**config.mk**
```make
export PLATFORM = asap7
export DESIGN_NAME = fetch_unit
export DESIGN_NICKNAME = d
export VERILOG_FILES = /design/src/rtl/fetch_unit.sv
export SDC_FILE = /design/constraint.sdc
export NUM_CORES = 1
export LEC_CHECK = 0
export BUFFER_PORTS_ARGS = -buffer_cell BUFx3_ASAP7_75t_R
export CAP_MARGIN = 20
export CORE_ASPECT_RATIO = 2
export CORE_MARGIN = 3
export CORE_UTILIZATION = 56
export CORNER = TC
export CTS_BUF_LIST = BUFx4_ASAP7_75t_R BUFx8_ASAP7_75t_R
export CTS_CLUSTER_SIZE = 40
export DETAILED_ROUTE_END_ITERATION = 16
export GPL_ROUTABILITY_DRIVEN = 1
export PLACE_DENSITY = 0.87
export SKIP_CTS_REPAIR_TIMING = 1
export SYNTH_ARGS = -nofsm -noshare
export SYNTH_HDL_FRONTEND = slang
export SYNTH_SLANG_ARGS = --single-unit
```
**constraint.sdc**
```tcl
# times in ps, capacitances in fF
create_clock -name clk -period 340 [get_ports clk]
set_clock_uncertainty 20 [all_clocks]
set_input_delay 68 -clock clk [delete_from_list [all_inputs] [get_ports clk]]
set_output_delay 68 -clock clk [all_outputs]
set_load 3 [all_outputs]
```
**src/rtl/fetch_unit.sv**
```systemverilog
// Instruction fetch stage: owns the PC, issues in-order word requests, buffers
// returned instructions with their PCs and hands them to decode; redirects flush.
module fetch_unit_chk #(
    parameter int CW = 3
) (
    input logic          clk,
    input logic          reset,
    input logic          imem_resp_valid,
    input logic [CW-1:0] outstanding
);
    resp_without_request: assert property (@(posedge clk) disable iff (!reset)
        imem_resp_valid |-> (outstanding != {CW{1'b0}}));
endmodule

module fetch_unit #(
    parameter int              XLEN     = 32,
    parameter logic [XLEN-1:0] RESET_PC = {XLEN{1'b0}},
    parameter int              DEPTH    = 4
) (
    input  logic            clk,
    input  logic            reset,
    output logic            imem_req_valid,
    input  logic            imem_req_ready,
    output logic [XLEN-1:0] imem_req_addr,
    input  logic            imem_resp_valid,
    input  logic [XLEN-1:0] imem_resp_data,
    input  logic            redirect_valid,
    input  logic [XLEN-1:0] redirect_pc,
    output logic            dec_valid,
    input  logic            dec_ready,
    output logic [XLEN-1:0] dec_instr,
    output logic [XLEN-1:0] dec_pc
);
    localparam int              AW      = $clog2(DEPTH);
    localparam int              CW      = AW + 1;
    localparam logic [CW:0]     DEPTH_W = (CW+1)'(DEPTH);
    localparam logic [CW-1:0]   ZERO_C  = {CW{1'b0}};
    localparam logic [AW-1:0]   ZERO_P  = {AW{1'b0}};
    localparam logic [AW-1:0]   ONE_P   = AW'(1);
    localparam logic [XLEN-1:0] STEP    = XLEN'(4);

    typedef enum logic [0:0] {ST_FETCH = 1'b0, ST_DRAIN = 1'b1} state_e;

    state_e          state_q, state_d;
    logic [XLEN-1:0] pc_q, pc_d;
    logic [XLEN-1:0] resp_pc_q, resp_pc_d;
    logic [CW-1:0]   outst_q, outst_d;
    logic [CW-1:0]   count_q, count_d;
    logic [AW-1:0]   wr_ptr_q, wr_ptr_d;
    logic [AW-1:0]   rd_ptr_q, rd_ptr_d;
    logic [XLEN-1:0] instr_mem_q [DEPTH];
    logic [XLEN-1:0] pc_mem_q    [DEPTH];

    logic            credit_s;
    logic            req_valid_s;
    logic            fire_s;
    logic            resp_ok_s;
    logic            push_s;
    logic            pop_s;
    logic [CW-1:0]   outst_left_s;
    logic [XLEN-1:0] target_s;

    // Handshake qualification; a response with nothing in flight is ignored.
    always_comb begin
        credit_s     = ({1'b0, count_q} + {1'b0, outst_q}) < DEPTH_W;
        req_valid_s  = reset && (state_q == ST_FETCH) && credit_s && !redirect_valid;
        fire_s       = req_valid_s && imem_req_ready;
        resp_ok_s    = imem_resp_valid && (outst_q != ZERO_C);
        push_s       = resp_ok_s && (state_q == ST_FETCH) && !redirect_valid;
        pop_s        = (count_q != ZERO_C) && dec_ready;
        outst_left_s = outst_q - CW'(resp_ok_s);
        target_s     = {redirect_pc[XLEN-1:2], 2'b00};
    end

    // Next-state: redirect overrides every other update in its cycle.
    always_comb begin
        pc_d      = pc_q;
        resp_pc_d = resp_pc_q;
        outst_d   = outst_q;
        count_d   = count_q;
        wr_ptr_d  = wr_ptr_q;
        rd_ptr_d  = rd_ptr_q;
        state_d   = state_q;
        if (redirect_valid) begin
            pc_d      = target_s;
            resp_pc_d = target_s;
            outst_d   = outst_left_s;
            count_d   = ZERO_C;
            wr_ptr_d  = ZERO_P;
            rd_ptr_d  = ZERO_P;
            state_d   = (outst_left_s != ZERO_C) ? ST_DRAIN : ST_FETCH;
        end else begin
            outst_d = outst_left_s + CW'(fire_s);
            count_d = count_q + CW'(push_s) - CW'(pop_s);
            if (fire_s) begin
                pc_d = pc_q + STEP;
            end else begin
                pc_d = pc_q;
            end
            if (push_s) begin
                resp_pc_d = resp_pc_q + STEP;
                wr_ptr_d  = wr_ptr_q + ONE_P;
            end else begin
                resp_pc_d = resp_pc_q;
                wr_ptr_d  = wr_ptr_q;
            end
            if (pop_s) begin
                rd_ptr_d = rd_ptr_q + ONE_P;
            end else begin
                rd_ptr_d = rd_ptr_q;
            end
            case (state_q)
                ST_FETCH: state_d = ST_FETCH;
                ST_DRAIN: state_d = (outst_left_s == ZERO_C) ? ST_FETCH : ST_DRAIN;
                default:  state_d = ST_FETCH;
            endcase
        end
    end

    // Control state registers.
    always_ff @(posedge clk or negedge reset) begin
        if (!reset) begin
            state_q   <= ST_FETCH;
            pc_q      <= RESET_PC;
            resp_pc_q <= RESET_PC;
            outst_q   <= ZERO_C;
            count_q   <= ZERO_C;
            wr_ptr_q  <= ZERO_P;
            rd_ptr_q  <= ZERO_P;
        end else begin
            state_q   <= state_d;
            pc_q      <= pc_d;
            resp_pc_q <= resp_pc_d;
            outst_q   <= outst_d;
            count_q   <= count_d;
            wr_ptr_q  <= wr_ptr_d;
            rd_ptr_q  <= rd_ptr_d;
        end
    end

    // FIFO storage; cleared on reset so the idle head reads as zero.
    always_ff @(posedge clk or negedge reset) begin
        if (!reset) begin
            for (int i = 0; i < DEPTH; i++) begin
                instr_mem_q[i] <= {XLEN{1'b0}};
                pc_mem_q[i]    <= {XLEN{1'b0}};
            end
        end else if (push_s) begin
            instr_mem_q[wr_ptr_q] <= imem_resp_data;
            pc_mem_q[wr_ptr_q]    <= resp_pc_q;
        end
    end

    assign imem_req_valid = req_valid_s;
    assign imem_req_addr  = pc_q;
    assign dec_valid      = (count_q != ZERO_C);
    assign dec_instr      = instr_mem_q[rd_ptr_q];
    assign dec_pc         = pc_mem_q[rd_ptr_q];

    fetch_unit_chk #(.CW(CW)) u_chk (
        .clk             (clk),
        .reset           (reset),
        .imem_resp_valid (imem_resp_valid),
        .outstanding     (outst_q)
    );
endmodule

```
==> out/results.txt, run 1 <==
Number of clock sinks -> 319
Die H -> 35.88 um
Clock buffer depth -> 3
WL M3 -> 3746 um
Sequential area share after synthesis -> 0.4837
Peak Freq -> 2.366 GHz
YS warnings -> 1
I/O pin count -> 168
Status -> complete, but fails checks
Initial Utilization -> 0.5699
Wl on M2 -> 1811 um
Yosys reg bits -> 319
RSZ-0062 raised after global routing -> yes
DIE AREA -> 751.3 um^2
Total negative setup slack -> -4560 ps
Die X -> 20.94 um
Top Layer Used -> M5
Vias in the first global route -> 17150
Total track usage -> 0.09157
Overall Power -> 4995 uW
CP startpoint kind -> flop
Diode count -> 0
Power per standard cell area -> 15730 mW/mm^2
Min cycle time layout -> 422.7 ps
Final GP Congestion -> 0.5806
Max-Slew Margin vs Limit -> -0.08002
CTS Buf Count -> 35
Placed insts -> 2442
Max cap viols -> 0
Crit path kind -> reg2out
FILL cells -> 1860
Iter 0 DRT Violations -> 735
Worst vdd ir -> 0.006373 V
# rows -> 109
Hold WC Path Type -> in2reg
Post-layout util -> 0.7241
Antenna-violating nets left -> 0
Final Hold Fails -> 0
Post-route cell area -> 317.6 um^2
Non-filler cells, final -> 2631
Total global routing overflow -> 0
Final setup viols -> 171
Buffers on Ports -> 161
Worst EP required -> 252 ps
Yosys cell types -> 39
Critical Path AT -> 335 ps
Root buffer cell -> BUFx8
Slew Limit Fails -> 63
Static leakage -> 0.2689 uW
Failing checks -> slew limit, setup timing
Clock transition at path regs -> 16 ps
Core area -> 438.6 um^2
Syn Area/Cell -> 0.1415 um^2
CTS tree -> done
Final period util -> 1.243
Pin count of the biggest net entering global routing -> 144
Wire length of the first global-routing pass -> 9057 um
Post-Synthesis Cells -> 1767
Worst-Skew Late Latency -> 84 ps
Setup crit end kind -> output port
DRC violations left -> 0
Detailed Routing Iterations Pass 1 -> 4
Placed inst area -> 286.4 um^2
Mapped cell area -> 250.0 um^2
Commonest non-fill, non-tap cells in the layout -> DFFASRHQNx1, TIEHIx1, AO21x1
Share of layout cells above drive strength 1 -> 0.3485
Slew @ Worst Pin -> 345.6 ps
M4 routed WL -> 1022 um
Final Worst Setup Slack -> -82.69 ps
WL/cell -> 2.583 um
CP Max Fanout -> 57
P&R area growth vs syn -> 27.04%
Final WL -> 6796 um
Vias/cell -> 7.455
Total Nets Final -> 2462
H-tree Lvls -> 2
Vias -> 19610
DP Wirelength -> 4208 um
state kept, by name, summed over array words and instances, names as in the netlist:
name,cells
imem_req_addr,30
resp_pc_q,30
pc_mem_q,120
wr_ptr_q,2
rd_ptr_q,2
outst_q,3
count_q,3
state_q,1
instr_mem_q,128
worst paths after layout:
check | from | end | slack [ps] | cells past startpoint
worst max-delay path | rd_ptr_q[0] | dec_pc[20] | -83 | 6
worst min-delay path | imem_resp_data[25] | instr_mem_q[89] | 5 | 3
worst max register to register | outst_q[1] | count_q[2] | -31 | 9
worst min register to register | pc_mem_q[76] | pc_mem_q[76] | 37 | 1
max in group asynchronous | reset | instr_mem_q[123] | 113 | 4
min in group asynchronous | reset | pc_mem_q[69] | 11 | 3
cell usage after synthesis, drive strengths merged:
master | number | share of area
AO32 | 24 | 0.011
XNOR2 | 7 | 0.0045
DFFASRHQN | 319 | 0.48
OA21 | 113 | 0.046
NOR2 | 145 | 0.051
TIEHI | 1 | 0.00017
AO221 | 18 | 0.010
OA22 | 3 | 0.0017
TIELO | 1 | 0.00017
AO211 | 1 | 0.00093
INV | 160 | 0.028
AOI21 | 18 | 0.0084
OR2 | 64 | 0.022
AOI211 | 5 | 0.0035
AO222 | 4 | 0.0028
OA211 | 66 | 0.031
OAI21 | 43 | 0.020
OA31 | 2 | 0.0017
AND3 | 18 | 0.0063
AND5 | 1 | 0.00047
NOR3 | 4 | 0.0026
AND4 | 15 | 0.0061
XOR2 | 2 | 0.0013
BUF | 138 | 0.042
AND2 | 66 | 0.023
NAND3 | 2 | 0.0013
NAND2 | 177 | 0.062
AO31 | 2 | 0.0019
FA | 1 | 0.00082
OR3 | 33 | 0.012
OR5 | 11 | 0.0051
OR4 | 21 | 0.0086
AO22 | 5 | 0.0026
AO21 | 276 | 0.097
OAI22 | 1 | 0.00058
critical path, cell delays in order, from the launching register on:
cell,delay [ps]
DFFASRHQNx1,60
BUFx6f,27
BUFx16f,29
NAND2x1,30
OA211x2,30
AO21x1,21
BUFx3,24
report_power, final:
| part | switching, uW | internal [uW] | total, uW | leakage, uW |
|---|---|---|---|---|
| Combinational | 1160 | 1240 | 2400 | 0.200 |
| Sequential | 271 | 1440 | 1710 | 0.0565 |
| Clock | 393 | 491 | 884 | 0.0121 |
| Total | 1820 | 3170 | 4990 | 0.269 |
per-layer routing:
layer,GRT usage,vias up
M5,0.02261,0
M4,0.03457,181
M7,0,-
M3,0.2034,1857
M6,0,0
M2,0.1821,10710
M1,-,6871
kinds of logic after synthesis:
family / count (synthesis) / synth area share
other: 2 / 0.0003499
adder cells (fa/ha/maj): 1 / 0.0008165
AND/OR/NAND/NOR: 557 / 0.2002
AO/OA/AOI/OAI: 581 / 0.2395
XOR/XNOR: 9 / 0.005774
flip-flops: 319 / 0.4837
buffers and inverters: 298 / 0.06958
area by class of cell:
type                       count  area [um^2]  area share
clock buffer                  54        8.646     0.02722
clock inverter                 5       0.4374    0.001377
inverter                     160        7.028     0.02213
multi-input combinational   1148        115.2      0.3628
sequential                   319        120.9      0.3808
tap                          218        6.357     0.02002
tie                          323        14.13     0.04448
timing repair buffer         404        44.86      0.1413
per-stage QoR:
stage	setup WS, ps	hold slack (ps)
after floorplan	-22.69	26.84
after global placement	-5.726	36.35
after detailed placement	-9.445	37.59
after CTS	-75.72	-19.01
after global routing	-78.47	0.01886
final	-82.69	4.792
(Power assumes the default switching activity.)
==> inputs of run 2 (changes only) <==
--- a/config.mk
+++ b/config.mk
@@ -5,7 +5,7 @@
 export SDC_FILE = /design/constraint.sdc
 export NUM_CORES = 1
 export LEC_CHECK = 0
-export BUFFER_PORTS_ARGS = -buffer_cell BUFx3_ASAP7_75t_R
+export BUFFER_PORTS_ARGS = -buffer_cell BUFx2_ASAP7_75t_R
 export CAP_MARGIN = 20
 export CORE_ASPECT_RATIO = 2
 export CORE_MARGIN = 3
==> run 2 against run 1 <==
  * The flow finishes with violations (setup timing)
  * Worst hold slack got worse by 1.2 ps
  * Clock power increased by 0.6%
  * Flip-flop and latch count unchanged
  * Non-clock buffer count increased by 20
  * Final cell count increased by 0.76%
  * First-iteration DRC count decreased by 8.2%
  * Sequential share of layout area decreased by 0.26 points
  * Global-route usage about the same
  * Register-to-register slack improved by 3 ps
==> out/results.txt, run 2 (synthesis results as in run 1) <==
Max-Slew Margin vs Limit -> 0.2496
Final Hold Fails -> 0
Initial Utilization -> 0.5699
Max reg flops -> 128
I/O pin count -> 168
Vias in the first global route -> 17430
P&R area growth vs syn -> 27.91%
H-tree Lvls -> 2
Slew Limit Fails -> 0
Final WL -> 6800 um
Slowest library cell on the worst path -> DFFASRHQNx1
Vias/cell -> 7.462
Most flops, register -> instr_mem_q
Static leakage -> 0.2715 uW
# rows -> 109
Final Worst Setup Slack -> -71.23 ps
DRC violations left -> 0
DIE AREA -> 751.3 um^2
Share of layout cells above drive strength 1 -> 0.3609
Placed inst area -> 286.3 um^2
Failing checks -> setup timing
Status -> complete, but fails checks
Combinational power share -> 0.483
CP startpoint kind -> flop
Core area -> 438.6 um^2
Seq. cell area -> 120.9 um^2
Pin count of the biggest net entering global routing -> 126
Number of clock sinks -> 319
Crit path buffers/inverters -> 5
Vias -> 19780
Wire length of the first global-routing pass -> 9124 um
FILL cells -> 1790
Sequential Power Share -> 0.341
Crit path kind -> reg2out
Total Nets Final -> 2481
Crit path max-delay family -> buffers and inverters
Final period util -> 1.210
RSZ-0062 raised after global routing -> yes
Setup crit end kind -> output port
Total track usage -> 0.09204
Footprint of the multi-input gates -> 116.6 um^2
Antenna-violating nets left -> 0
Switching power -> 1839 uW
DP Wirelength -> 4330 um
Clk pwr share -> 0.176
WL/cell -> 2.565 um
Int Power -> 3208 uW
CTS Buf Count -> 34
Min cycle time layout -> 411.2 ps
Crit-path cells -> BUFx6f > BUFx4f > INVx2 > BUFx12f > OAI21x1 > AO21x1 > BUFx2
Die X -> 20.94 um
Detailed Routing Iterations Pass 1 -> 4
Peak Freq -> 2.432 GHz
Iter 0 DRT Violations -> 675
Clock buffer depth -> 3
Total global routing overflow -> 0
Final setup viols -> 285
Buffers on Ports -> 161
Post-route cell area -> 319.8 um^2
Critical Path AT -> 323 ps
Total negative setup slack -> -6318 ps
Power per standard cell area -> 15790 mW/mm^2
Net Sw Frac -> 0.3644
Slowest stage delay, CP -> 61 ps
Clock transition at path regs -> 17 ps
Diode count -> 0
Commonest non-fill, non-tap cells in the layout -> DFFASRHQNx1, TIEHIx1, AO21x1
Worst EP required -> 252 ps
CP Max Fanout -> 20
Max cap viols -> 0
Top flop regs -> instr_mem_q (128), pc_mem_q (120)
Hold WC Path Type -> in2reg
CTS tree -> done
Slew @ Worst Pin -> 240.1 ps
Worst vdd ir -> 0.006547 V
Root buffer cell -> BUFx8
Final GP Congestion -> 0.5935
Die H -> 35.88 um
Worst-Skew Late Latency -> 83 ps
## run 2: cell types whose count changed in the layout (fill, tap and decap cells not counted), moves of 9 or more
cell	change
BUFx3	-111
NOR2x2	+10
NOR2x1	-10
BUFx12f	+9
BUFx2	+111
BUFx4f	+10
## run 2: final timing paths
path | slack (ps) | to | cells past startpoint | startpoint
setup / recovery | -71 | dec_instr[22] | 7 | rd_ptr_q[0]
setup reg to reg | -28 | count_q[2] | 9 | outst_q[1]
hold / removal | 4 | imem_req_addr[12] | 3 | redirect_pc[12]
max in group asynchronous | 138 | instr_mem_q[9] | 5 | reset
min in group asynchronous | 12 | imem_req_addr[3] | 4 | reset
hold reg to reg | 39 | pc_mem_q[72] | 1 | pc_mem_q[72]
## run 2: worst min-delay path: cells and delay by family
family                 cells  cell delay (ps)
buffers and inverters      2               34
AOI/OAI and AO/OA          1               19
## run 2: layer usage
layer  routed length [um]  global-route usage
M6                      0                   0
M5                    234             0.01890
M7                      1                   0
M3                   3731              0.2101
M4                   1050             0.03374
M2                   1781              0.1805
## run 2: area by class of cell
| type | count | share of cell area |
|---|---|---|
| multi-input cells | 1148 | 0.3645 |
| flip-flops and latches | 319 | 0.3782 |
| repair buffers | 424 | 0.1427 |
| well taps | 218 | 0.01988 |
| tie cells | 323 | 0.04418 |
| clock buffers | 54 | 0.02750 |
| inverters | 160 | 0.02198 |
| clock inverters | 5 | 0.001049 |
## run 2: power groups by stage
stage          Sequential, uW  Clock, uW  Combinational [uW]
2_1_floorplan            1690          0                1590
3_3_place_gp             1700          0                2110
3_5_place_dp             1710          0                2140
4_1_cts                  1690        885                2150
5_1_grt                  1740        922                2550
6_report                 1720        889                2440
## run 2: stage by stage
step	setup slack [ps]	util	power, uW	std cells	hold WS, ps
2_1_floorplan	-22.69	-	3279	2088	26.84
3_3_place_gp	-10.14	0.6526	3811	2461	36.39
3_5_place_dp	-15.69	0.6526	3856	2461	37.99
4_1_cts	-80.97	0.6734	4729	2520	-44.45
5_1_grt	-75.44	0.7290	5205	2651	1.498
6_report	-71.23	0.7290	5047	2651	3.636
